File: config.mk
export PLATFORM = asap7
export DESIGN_NAME = bist_datapath
export DESIGN_NICKNAME = d
export VERILOG_FILES = /design/src/rtl/bist_pkg.sv /design/src/rtl/bist_adr_cnt.sv /design/src/rtl/bist_datapath.sv
export SDC_FILE = /design/constraint.sdc
export NUM_CORES = 1
export LEC_CHECK = 0
export ABC_AREA = 1
export BUFFER_PORTS_ARGS = -buffer_cell BUFx2_ASAP7_75t_R
export CORE_MARGIN = 1
export CORE_UTILIZATION = 45
export CORNER = WC
export DETAILED_ROUTE_END_ITERATION = 8
export GPL_TIMING_DRIVEN = 0
export HOLD_SLACK_MARGIN = 10.0
export PLACE_DENSITY = 0.87
export SYNTH_ARGS = -nofsm -noshare
export SYNTH_HDL_FRONTEND = slang
export SYNTH_SLANG_ARGS = --single-unit
File: constraint.sdc
# times in ps, capacitances in fF
create_clock -name clk -period 380 [get_ports clk]
set_input_delay 76 -clock clk [delete_from_list [all_inputs] [get_ports clk]]
set_output_delay 76 -clock clk [all_outputs]
set_load 0.5 [all_outputs]
File: src/rtl/bist_pkg.sv
// Shared memory-BIST definitions: default widths, fail-counter limits and the
// sweep terminal-address helper used by the datapath and the control FSM.
package bist_pkg;

  localparam int ADDR_W_DEF = 4;
  localparam int DATA_W_DEF = 8;
  localparam int RD_LAT_DEF = 1;

  localparam int                    FAIL_CNT_W   = 8;
  localparam logic [FAIL_CNT_W-1:0] FAIL_CNT_MAX = 8'd255;

  // Terminal address of a sweep; the start address is term_adr(!up_down, aw).
  function automatic logic [31:0] term_adr(input logic up_down, input int unsigned aw);
    return up_down ? ((32'd1 << aw) - 32'd1) : 32'd0;
  endfunction

endpackage

File: src/rtl/bist_adr_cnt.sv
// BIST address counter: start-address load, modulo up/down count and a
// registered one-cycle terminal-count pulse.
module bist_adr_cnt
  import bist_pkg::*;
#(
  parameter int ADDR_W = ADDR_W_DEF
) (
  input  logic              clk,
  input  logic              rst,
  input  logic              enable,
  input  logic              up_down,
  input  logic              rst_adr,
  output logic [ADDR_W-1:0] adr,
  output logic              c_out
);

  logic [ADDR_W-1:0] term;
  logic [ADDR_W-1:0] start;
  logic              wrap;

  assign term  = ADDR_W'(term_adr(up_down, ADDR_W));
  assign start = ADDR_W'(term_adr(!up_down, ADDR_W));
  // A start-address load wins over a terminal step, so no pulse is raised then.
  assign wrap  = enable && !rst_adr && (adr == term);

  always_ff @(posedge clk or negedge rst) begin
    if (!rst) begin
      adr   <= '0;
      c_out <= 1'b0;
    end else begin
      c_out <= wrap;
      if (rst_adr || wrap) begin
        adr <= start;
      end else if (enable) begin
        adr <= up_down ? adr + ADDR_W'(1) : adr - ADDR_W'(1);
      end
    end
  end

endmodule

File: src/rtl/bist_datapath.sv
// Memory-BIST address/data/compare datapath with read-compare pipeline and fail log.
// Define BIST_FAIL_LOG_EN to implement fail_adr/fail_cnt; otherwise they read as 0.
module bist_datapath
  import bist_pkg::*;
#(
  parameter int ADDR_W = ADDR_W_DEF,
  parameter int DATA_W = DATA_W_DEF,
  parameter int RD_LAT = RD_LAT_DEF
) (
  input  logic                  clk,
  input  logic                  rst,
  input  logic                  enable,
  input  logic                  up_down,
  input  logic                  rst_adr,
  input  logic                  data_bit,
  input  logic                  wr_en,
  input  logic                  read_en,
  input  logic                  clr,
  output logic                  c_out,
  output logic [ADDR_W-1:0]     mem_adr,
  output logic [DATA_W-1:0]     mem_wdata,
  output logic                  mem_we,
  output logic                  mem_re,
  input  logic [DATA_W-1:0]     mem_rdata,
  output logic                  err,
  output logic                  fail,
  output logic [ADDR_W-1:0]     fail_adr,
  output logic [FAIL_CNT_W-1:0] fail_cnt
);

  logic [ADDR_W-1:0] adr;

  bist_adr_cnt #(
    .ADDR_W(ADDR_W)
  ) u_adr_cnt (
    .clk    (clk),
    .rst    (rst),
    .enable (enable),
    .up_down(up_down),
    .rst_adr(rst_adr),
    .adr    (adr),
    .c_out  (c_out)
  );

  assign mem_adr   = adr;
  assign mem_wdata = {DATA_W{data_bit}};
  assign mem_we    = wr_en;
  assign mem_re    = read_en;

  // ---- Stage p0..p(RD_LAT-1): expected word travels with the read until data returns
  logic              vld_p [RD_LAT];
  logic [DATA_W-1:0] exp_p [RD_LAT];
  logic              miss;

  always_ff @(posedge clk or negedge rst) begin
    if (!rst) begin
      for (int i = 0; i < RD_LAT; i++) vld_p[i] <= 1'b0;
    end else begin
      vld_p[0] <= read_en;
      for (int i = 1; i < RD_LAT; i++) vld_p[i] <= vld_p[i-1];
    end
  end

  always_ff @(posedge clk) begin
    exp_p[0] <= mem_wdata;
    for (int i = 1; i < RD_LAT; i++) exp_p[i] <= exp_p[i-1];
  end

  // ---- Compare stage: read data meets the oldest pipeline entry
  assign miss = vld_p[RD_LAT-1] && (mem_rdata != exp_p[RD_LAT-1]);

  always_ff @(posedge clk or negedge rst) begin
    if (!rst) begin
      err  <= 1'b0;
      fail <= 1'b0;
    end else begin
      err  <= miss;
      fail <= clr ? miss : (fail | miss);
    end
  end

`ifdef BIST_FAIL_LOG_EN
  logic [ADDR_W-1:0] adr_p [RD_LAT];

  function automatic logic [FAIL_CNT_W-1:0] sat_inc(input logic [FAIL_CNT_W-1:0] cnt);
    return (cnt == FAIL_CNT_MAX) ? cnt : cnt + FAIL_CNT_W'(1);
  endfunction

  always_ff @(posedge clk) begin
    adr_p[0] <= adr;
    for (int i = 1; i < RD_LAT; i++) adr_p[i] <= adr_p[i-1];
  end

  // A clear coincident with a mismatch restarts the log with that mismatch.
  always_ff @(posedge clk or negedge rst) begin
    if (!rst) begin
      fail_adr <= '0;
      fail_cnt <= '0;
    end else if (clr) begin
      fail_adr <= miss ? adr_p[RD_LAT-1] : '0;
      fail_cnt <= miss ? FAIL_CNT_W'(1) : '0;
    end else if (miss) begin
      if (!fail) fail_adr <= adr_p[RD_LAT-1];
      fail_cnt <= sat_inc(fail_cnt);
    end
  end
`else
  assign fail_adr = '0;
  assign fail_cnt = '0;
`endif

endmodule

==> qor.txt, run 1 <==
Largest vdd supply drop: 2.16 mV
Fin Setup TNS: 0 ps
Startpoint Class: register
Initial DRC Count: 28
Reg2Reg Depth: 7
Wirelength per Cell: 1.24 µm
Flop2flop setup slack: 20 ps
Power share of the clock group: 21.1%
CTS tree: built
Finished Core Util: 67.5%
Vias per cell: 4.72
CTS clk-pin slew, worst paths: 28 ps
GR Layer Usage M3: 12.4%
Syn Area/Cell: 0.121 µm²
Critical R2R Capture: u_adr_cnt.adr[1]$_DFFE_PN0P_
Seq pwr share: 33.4%
Area Growth Syn to Fin: 42.7%
Hold/Removal Path Class: in -> async
Worst-path maximum fanout: 4
Actual slew at the worst max-slew pin: 92.9 ps
Die Wd: 6.79 µm
Post-DP HPWL: 198 µm
# nets final: 158
GRT overflow: 0
Number of remaining DRC errors: 0
Initial Utilization: 47.3%
Tcrit/Tclk final: 94.7%
Switching pwr: 28.0 µW
Synthesized area: 10.3 µm²
I/O pins: 46
Syn Inst Count: 85
Wirelength, routed: 214 µm
Proportion of layout cells with a drive suffix above 1: 54.7%
CP Class: reg -> reg
Critical Path End Type: register
Busiest layer in global routing: M3
Sequential fraction of the synthesis area: 32.2%
Final Hold Fails: 0
Critical Path RT: 407 ps
Hold WS: 14.7 ps
WP buf/inv: 1
Gr usage total: 5.70%
# port buffers: 32
Area of the core: 21.8 µm²
Max_slew headroom: 71.0%
Vias in the first global route: 819
Crit-path cells: NAND2x2 > NOR2x2 > AOI21x1 > INVx2 > AOI21x1 > NAND2x1 > AOI21x1
Fillers: 133
Pwr/cell area: 5150 mW/mm²
Ant diodes: 0
Number of buffers created by CTS: 3
Total power: 75.8 µW
Routing usage on M4: 2.60%
Root buf cell: BUFx2
Antenna Violating Nets Remaining: 0
Max cap viols: 0
Sw Share: 37.0%
Worst Clk Skew: 3.68 ps
H-tree depth: 1
Fin crit period: 360 ps
Via count: 816
Hold_buf cts: 0
Longest Clk Path Bufs: 2
Unrepaired setup endpoints after global routing: false
Synth Register Bits: 9
Die Height: 6.79 µm
Status: completed
Non-Filler Instances: 173
# setup viols final: 0
Drt pass-1 iters: 2
Post-CTS Resized: 0
First-pass GRT wire length: 317 µm
FP Rows: 17
Reg-to-Reg Start: u_adr_cnt.adr[2]$_DFFE_PN0P_
CP top delay family: flip-flops
Post-CTS Setup Inserts: 0
Crit path DAT: 387 ps
Largest net degree at the start of global routing: 10
CTS Sinks: 9
Synth Warn #: 1
Slowest cell on crit path: DFFASRHQNx1
Slew Limit Fails: 0
Crit path top cell by count: AOI21x1
Insertion delay to the later sink of the worst-skew pair: 57 ps
Cell variety after synth: 25
Die area: 46.1 µm²
Internal power: 47.7 µW
FMAX: 2780 MHz
M2 Use GR: 8.81%
Placed cells: 169
GPL Wtd Cong: 0.488
Comb power frac: 45.5%
Critical Path Max Stage Delay: 126 ps
Leakage power: 0.146 µW
-- cells in the final DEF (no fill, tap or decap), drive strengths merged, types with 3 or more instances in the layout --
cell,instances
BUF,58
TIELO,12
INV,12
AOI21,8
DFFASRHQN,8
TIEHI,8
AND2,6
NOR2,6
NAND2,5
XOR2,3
-- cell families after synthesis --
logic type	Yosys count	share of synthesized area, %
xor gates and xnor gates	4	6.21
buffers and inverters	34	21.6
other	2	0.847
adders and majority gates	1	1.98
DFF	9	32.2
AOI/OAI and AO/OA	11	13.8
and+or+nand+nor	24	23.3
-- synthesized netlist by cell type --
cell / count / area [µm²]
AOI21x1: 8 / 0.933
NOR2x2: 1 / 0.146
NAND3x1: 1 / 0.160
AND3x1: 2 / 0.175
TIELOx1: 1 / 0.0437
NOR3x1: 1 / 0.160
DFFASRHQNx1: 8 / 3.03
NAND2x1: 4 / 0.350
FAx1: 1 / 0.204
AO31x2: 1 / 0.233
OAI21x1: 1 / 0.117
AND4x1: 1 / 0.102
OR4x1: 2 / 0.204
NOR2x1: 5 / 0.437
XOR2x2: 3 / 0.481
AND2x2: 6 / 0.525
INVx1: 7 / 0.306
INVx2: 4 / 0.233
NAND2x2: 1 / 0.146
DFFHQNx1: 1 / 0.292
XNOR2x2: 1 / 0.160
BUFx2: 22 / 1.60
TIEHIx1: 1 / 0.0437
OAI22x1: 1 / 0.146
INVx4: 1 / 0.0875
-- flip-flops by register name (all words and copies together), names as in the netlist --
signal           count
u_adr_cnt.adr        4
err                  1
exp_p                1
fail                 1
u_adr_cnt.c_out      1
vld_p                1
-- cell type report --
type | instances | area, µm² | share of cell area [%]
inverters | 12 | 0.627 | 4.26
plain buffers | 22 | 1.60 | 10.9
well taps | 34 | 0.991 | 6.73
multi-input cells | 40 | 4.68 | 31.8
tie cells | 20 | 0.875 | 5.94
clock buffers | 4 | 0.292 | 1.98
flip-flops and latches | 9 | 3.32 | 22.6
repair buffers | 32 | 2.33 | 15.8
-- worst max-delay path by stage --
stage	from	end	slack [ps]	cells after the start
6_report	u_adr_cnt.adr[2]$_DFFE_PN0P_	u_adr_cnt.adr[1]$_DFFE_PN0P_	20	7
3_3_place_gp	u_adr_cnt.adr[2]$_DFFE_PN0P_	u_adr_cnt.adr[3]$_DFFE_PN0P_	29	7
3_5_place_dp	u_adr_cnt.adr[2]$_DFFE_PN0P_	u_adr_cnt.adr[2]$_DFFE_PN0P_	21	7
2_1_floorplan	u_adr_cnt.adr[2]$_DFFE_PN0P_	u_adr_cnt.adr[0]$_DFFE_PN0P_	45	7
5_1_grt	u_adr_cnt.adr[1]$_DFFE_PN0P_	u_adr_cnt.adr[2]$_DFFE_PN0P_	10	7
4_1_cts	u_adr_cnt.adr[2]$_DFFE_PN0P_	u_adr_cnt.adr[1]$_DFFE_PN0P_	20	7
-- stage by stage --
stage / setup slack, ps / cell area (µm²)
global placement: 28.9 / 14.4
floorplan: 44.6 / 11.1
CTS: 20.0 / 14.7
finish: 20.2 / 14.7
global route: 10.2 / 14.7
detailed placement: 21.1 / 14.4
-- power groups by stage --
stage,combinational [µW],clock (µW),sequential (µW)
global placement,33.8,0,25.7
global route,36.1,17.1,25.5
finish,34.5,16.0,25.3
detailed placement,34.5,0,25.8
CTS,34.6,16.3,25.4
floorplan,25.5,0,25.4
-- per-layer routing --
metal / share of wire [%] / routed length, µm
M2: 25 / 54
M3: 51 / 109
M7: 0 / 0
M4: 12 / 26
M6: 0 / 0
M5: 11 / 23
-- worst reg2reg max path, stage by stage, from the launching register on --
cell,delay [ps]
DFFASRHQNx1,126
NAND2x2,36
NOR2x2,24
AOI21x1,37
INVx2,19
AOI21x1,43
NAND2x1,26
AOI21x1,19
Power figures use the tool's default switching activity.
==> run 2, diff against run 1 <==
- CORE_UTILIZATION: 45 -> 33
- PLACE_DENSITY: 0.87 -> 0.7
==> run 2 against run 1 <==
Effect of this change: clock power decreased by 5%; register-to-register slack improved by 3 ps; count of clock-buffer cells in the layout unchanged; global-route usage decreased by 1.4 points; die area increased by 25%; sequential cell count unchanged; non-clock buffer count increased by 1; power decreased by 0.71%; utilization decreased by 18 points; largest cell class unchanged; highest routed layer unchanged.
==> qor.txt, run 2 (synthesis gave the netlist of run 1 again) <==
CTS clk-pin slew, worst paths: 26 ps (-3 ps)
Leakage power: 0.147 µW (+0.65%)
Switching pwr: 27.0 µW (-3.5%)
WP buf/inv: 1 (unchanged)
FMAX: 2800 MHz (+0.72%)
Number of buffers created by CTS: 3 (unchanged)
Fillers: 177 (+33%)
GR Layer Usage M3: 8.90% (-3.5 points)
Commonest cells after routing, fill and taps aside: BUFx2, TIELOx1, AOI21x1, DFFASRHQNx1, TIEHIx1
Comb power frac: 46.2% (+0.7 points)
GPL Wtd Cong: 0.518 (+6.2%)
Placed cells: 175 (+3.6%)
Area of the core: 30.0 µm² (+38%)
Initial Utilization: 34.4% (-13 points)
First-pass GRT wire length: 330 µm (+4.1%)
# setup viols final: 0 (unchanged)
FP Rows: 20 (+3)
Hold/Removal Path Class: in -> async
Status: completed
Slew Limit Fails: 0 (unchanged)
Crit path DAT: 382 ps (-5 ps)
Critical Path Max Stage Delay: 122 ps (-4 ps)
Critical Path End Type: register
Insertion delay to the later sink of the worst-skew pair: 56 ps (about the same)
M4 WL post-DR: 26 µm (unchanged)
Routed wl M3: 92 µm (-16%)
Internal power: 48.1 µW (+0.92%)
Busiest layer in global routing: M3
CTS tree: built
Die Wd: 7.59 µm (+12%)
Actual slew at the worst max-slew pin: 93.9 ps (+0.926 ps)
GRT overflow: 0 (unchanged)
Die Height: 7.59 µm (+12%)
M2 Routed Length: 57 µm (+5.6%)
CTS Sinks: 9 (unchanged)
Largest register FFs: 4 (unchanged)
Drt pass-1 iters: 2 (unchanged)
H-tree depth: 1 (unchanged)
Post-DP HPWL: 183 µm (-7.7%)
Power share of the clock group: 20.2% (-0.9 points)
CP top delay family: flip-flops
Wirelength, routed: 196 µm (-8.4%)
Initial DRC Count: 26 (-7.1%)
Wirelength per Cell: 1.09 µm (-12%)
Largest net degree at the start of global routing: 10 (unchanged)
# port buffers: 32 (unchanged)
Area Growth Syn to Fin: 45.1%
Number of remaining DRC errors: 0 (unchanged)
Unrepaired setup endpoints after global routing: false
# nets final: 159 (+0.63%)
Sw Share: 35.9% (-1.0 points)
Reg area: 3.32 µm² (unchanged)
Antenna Violating Nets Remaining: 0 (unchanged)
Vias in the first global route: 873 (+6.6%)
Max cap viols: 0 (unchanged)
Vias per cell: 4.40 (-6.7%)
Biggest register: u_adr_cnt.adr
Fin crit period: 357 ps (-2.57 ps)
Seq pwr share: 33.6% (+0.2 points)
Ant diodes: 0 (unchanged)
Flop2flop setup slack: 23 ps (+3 ps)
Fin Setup TNS: 0 ps (unchanged)
CP Class: reg -> reg
Tcrit/Tclk final: 94.0% (-0.68 points)
I/O pins: 46 (unchanged)
Routing usage on M4: 3.64% (+1.0 points)
Gr usage total: 4.34% (-1.4 points)
Largest vdd supply drop: 2.94 mV (+36%)
Worst-path maximum fanout: 4 (unchanged)
Slowest cell on crit path: DFFASRHQNx1
Non-Filler Instances: 180 (+4.0%)
Hold_buf cts: 0 (unchanged)
Most common cell after layout, fill and taps aside: BUFx2
Longest Clk Path Bufs: 2 (unchanged)
Max_slew headroom: 70.7% (-0.29 points)
Startpoint Class: register
Final Hold Fails: 0 (unchanged)
Multi-input gate area: 4.68 µm² (unchanged)
Via count: 792 (-2.9%)
Crit path top cell by count: AOI21x1
Pwr/cell area: 5030 mW/mm² (-2.4%)
Die area: 57.6 µm² (+25%)
Critical Path RT: 404 ps (-2 ps)
M2 Use GR: 6.85% (-2.0 points)
Worst Clk Skew: 3.62 ps (-0.0560 ps)
Root buf cell: BUFx2
Crit-path cells: NAND2x2 > NOR2x2 > AOI21x1 > INVx2 > AOI21x1 > NAND2x1 > AOI21x1
Proportion of layout cells with a drive suffix above 1: 55.0% (+0.32 points)
-- run 2: path summary, 6_finish.rpt --
check / from / endpoint / cells past startpoint
setup / recovery: u_adr_cnt.adr[2]$_DFFE_PN0P_ / u_adr_cnt.adr[0]$_DFFE_PN0P_ / 7
hold / removal: rst / u_adr_cnt.c_out$_DFF_PN0_ / 1
setup reg to reg: u_adr_cnt.adr[2]$_DFFE_PN0P_ / u_adr_cnt.adr[0]$_DFFE_PN0P_ / 7
hold reg to reg: fail$_DFF_PN0_ / fail$_DFF_PN0_ / 1
max in group asynchronous: rst / u_adr_cnt.adr[1]$_DFFE_PN0P_ / 1
min in group clk: read_en / vld_p$_DFF_PN0_ / 1
-- run 2: power by group through the flow --
stage / logic (µW) / clock network (µW) / registers, µW
finish: 34.8 / 15.2 / 25.3
global route: 37.1 / 16.0 / 25.6
CTS: 34.3 / 15.4 / 25.5
detailed placement: 34.3 / 0 / 26.0
global placement: 33.8 / 0 / 25.9
floorplan: 25.5 / 0 / 25.4
-- run 2: metal layers --
metal | vias up | part of all wire [%]
M7 | - | 0
M6 | 0 | 0
M5 | 0 | 9.7
M4 | 25 | 13
M3 | 60 | 47
M2 | 378 | 29
M1 | 329 | -
-- run 2: worst register-to-register path, delay by kind of cell (launching register included) --
| kind | cells | stage delay [ps] |
|---|---|---|
| and+or+nand+nor | 3 | 84 |
| buffers and inverters | 1 | 19 |
| AOI/OAI and AO/OA | 3 | 100 |
| DFF | 1 | 122 |
-- run 2: stage by stage --
step                area [µm²]  hold slack [ps]  worst slack (ps)  total power [µW]  util, %
floorplan                 11.1             47.8              44.6              50.9        -
global placement          14.6             79.3              23.4              59.7     48.6
detailed placement        14.6             79.8              18.6              60.2     48.6
CTS                       14.9             16.5              17.0              75.3     49.6
global route              15.0             14.3              5.43              78.7     49.9
finish                    15.0             16.1              22.8              75.3     49.9
-- run 2: what timing repair did --
item,in CTS,in global routing
setup buffers,0,1
endpoints found under the setup margin,0,1
resized for setup,0,0
-- run 2: cell type report --
cell class	instances	area share, %
Buffer	22	10.7
Sequential cell	9	22.2
Tie cell	20	5.84
Multi-Input combinational cell	40	31.3
Timing Repair Buffer	33	16.1
Tap cell	40	7.79
Inverter	12	4.19
Clock buffer	4	1.95
==> run 3, diff against run 2 <==
- CELL_PAD_IN_SITES_DETAIL_PLACEMENT: default -> 0
- CELL_PAD_IN_SITES_GLOBAL_PLACEMENT: default -> 2
- CORE_UTILIZATION: 33 -> 25
- PLACE_DENSITY: 0.7 -> default
- PLACE_DENSITY_LB_ADDON: default -> 0.25
==> run 3 against run 2 <==
Effect of this change: register-to-register slack is essentially flat; clock power up 47%; global-route usage decreased by 0.74 points; maximum frequency increased by 0.28%; via count decreased by 2.9%; sequential share of layout area fell by 0.34 points; first-iteration DRC count decreased by 73%; clock skew rose by 1.5 ps; critical path depth stayed put; count of clock-buffer cells in the layout is the same; final area grew 1.6%; critical path type unchanged; setup slack gained 1.0 ps.
==> qor.txt, run 3 (synthesis gave the netlist of run 1 again) <==
Status: completed
Unrepaired setup endpoints after global routing: false
Post-CTS Resized: 0 (unchanged)
Longest Clk Path Bufs: 2 (unchanged)
Vias in the first global route: 795 (-8.9%)
# nets final: 158 (-0.63%)
Actual slew at the worst max-slew pin: 93.7 ps (-0.207 ps)
CP Class: reg -> reg
Crit path launch: u_adr_cnt.adr[2]$_DFFE_PN0P_
Critical Path End Type: register
Wirelength per Cell: 1.03 µm (-5.2%)
Final Hold Fails: 0 (unchanged)
Area of the core: 39.6 µm² (+32%)
Antenna Violating Nets Remaining: 0 (unchanged)
Hold WS: 14.0 ps (-2.08 ps)
Area Growth Syn to Fin: 47.3%
FMAX: 2810 MHz (+0.28%)
Max cap viols: 0 (unchanged)
DP Area: 14.8 µm² (+1.2%)
CTS clk-pin slew, worst paths: 29 ps (+4 ps)
GPL Wtd Cong: 0.493 (-5.0%)
I/O pins: 46 (unchanged)
# setup viols final: 0 (unchanged)
Leakage power: 0.150 µW (+1.6%)
Pwr/cell area: 5370 mW/mm² (+6.8%)
CP Capture Point: u_adr_cnt.adr[0]$_DFFE_PN0P_
Reg2Reg Depth: 7 (unchanged)
Max_slew headroom: 70.7% (about the same)
First-pass GRT wire length: 308 µm (-6.7%)
Die Wd: 8.43 µm (+11%)
Initial Utilization: 26.1% (-8.3 points)
Biggest register: u_adr_cnt.adr
Commonest cells after routing, fill and taps aside: BUFx2, TIELOx1, AOI21x1, DFFASRHQNx1, TIEHIx1
Worst-path maximum fanout: 4 (unchanged)
Largest vdd supply drop: 1.76 mV (-40%)
Critical Path RT: 410 ps (+6 ps)
Number of remaining DRC errors: 0 (unchanged)
Die Height: 8.43 µm (+11%)
Vias per cell: 4.16 (-5.5%)
GRT overflow: 0 (unchanged)
Placed cells: 181 (+3.4%)
Initial DRC Count: 7 (-73%)
Hold_buf cts: 0 (unchanged)
Hold/Removal Path Class: in -> async
Critical R2R Capture: u_adr_cnt.adr[0]$_DFFE_PN0P_
Number of buffers created by CTS: 3 (unchanged)
Flop2flop setup slack: 24 ps (about the same)
Finished Core Util: 38.4% (-11 points)
Fin crit period: 356 ps (-1.00 ps)
Slew Limit Fails: 0 (unchanged)
Wirelength, routed: 191 µm (-2.6%)
CTS Sinks: 9 (unchanged)
Via count: 769 (-2.9%)
Non-Filler Instances: 185 (+2.8%)
Post-CTS Setup Inserts: 0 (unchanged)
CTS tree: built
Crit path DAT: 386 ps (+5 ps)
Ant diodes: 0 (unchanged)
Proportion of layout cells with a drive suffix above 1: 54.7% (-0.32 points)
Most common cell after layout, fill and taps aside: BUFx2
Largest register FFs: 4 (unchanged)
H-tree depth: 1 (unchanged)
Cell area after layout: 15.2 µm² (+1.6%)
Largest net degree at the start of global routing: 10 (unchanged)
Root buf cell: BUFx2
Reg-to-Reg Start: u_adr_cnt.adr[2]$_DFFE_PN0P_
Drt pass-1 iters: 3 (+1)
Startpoint Class: register
Tcrit/Tclk final: 93.7% (-0.26 points)
Fin Setup TNS: 0 ps (unchanged)
Insertion delay to the later sink of the worst-skew pair: 57 ps (about the same)
Post-DP HPWL: 183 µm (unchanged)
Die area: 71.0 µm² (+23%)
Worst Clk Skew: 5.14 ps (+1.51 ps)
FP Rows: 23 (+15%)
# port buffers: 32 (unchanged)
Gr usage total: 3.60% (-0.74 points)
==> run 3: cell types whose count changed in the layout (fill, tap and decap cells not counted) <==
cell,previous run,this run
BUFx2,59,57
BUFx10,0,1
==> run 3: stage by stage <==
| stage | power (µW) | worst slack (ps) |
|---|---|---|
| finish | 81.6 | 23.8 |
| global route | 85.3 | 6.99 |
| CTS | 82.6 | 17.5 |
| detailed placement | 60.3 | 16.8 |
| global placement | 60.1 | 20.3 |
| floorplan | 50.9 | 44.6 |
==> run 3: cell type report <==
type / instances / area [µm²]
inverters: 12 / 0.627
clock buffers: 4 / 0.423
plain buffers: 22 / 1.60
flip-flops and latches: 9 / 3.32
repair buffers: 32 / 2.33
fillers: 226 / 24.4
tie cells: 20 / 0.875
well taps: 46 / 1.34
multi-input cells: 40 / 4.68
==> run 3: how the worst min path moves through the flow <==
stage          from                      endpoint  slack (ps)  cells after the start
5_1_grt         rst  u_adr_cnt.adr[2]$_DFFE_PN0P_          12                      1
4_1_cts         rst  u_adr_cnt.adr[3]$_DFFE_PN0P_          13                      1
2_1_floorplan   rst                 err$_DFF_PN0_          48                      0
3_3_place_gp    rst                 err$_DFF_PN0_          79                      1
3_5_place_dp    rst     u_adr_cnt.c_out$_DFF_PN0_          79                      1
6_report        rst  u_adr_cnt.adr[2]$_DFFE_PN0P_          14                      1
==> run 3: power breakdown <==
part / total [µW] / internal [µW] / switching, µW / leakage [µW]
sequential: 25.4 / 21.7 / 3.69 / 0.0227
combinational: 33.9 / 17.7 / 16.1 / 0.120
clock: 22.3 / 14.8 / 7.48 / 0.00707
total: 81.6 / 54.2 / 27.2 / 0.150
==> run 3: critical path, stage by stage (launching register included) <==
cell         delay (ps)
DFFASRHQNx1         127
NAND2x2              35
NOR2x2               23
AOI21x1              38
INVx2                19
AOI21x1              40
NAND2x1              25
AOI21x1              20
==> run 3: routing by layer <==
metal | up-vias | track usage (%) | share of wire, % | wire length (µm)
M7 | - | 0 | 0 | 0
M3 | 52 | 7.13 | 46 | 88
M1 | 327 | - | - | -
M6 | 0 | 0 | 0 | 0
M4 | 30 | 1.98 | 11 | 21
M5 | 0 | 3.21 | 14 | 26
M2 | 360 | 5.62 | 29 | 55
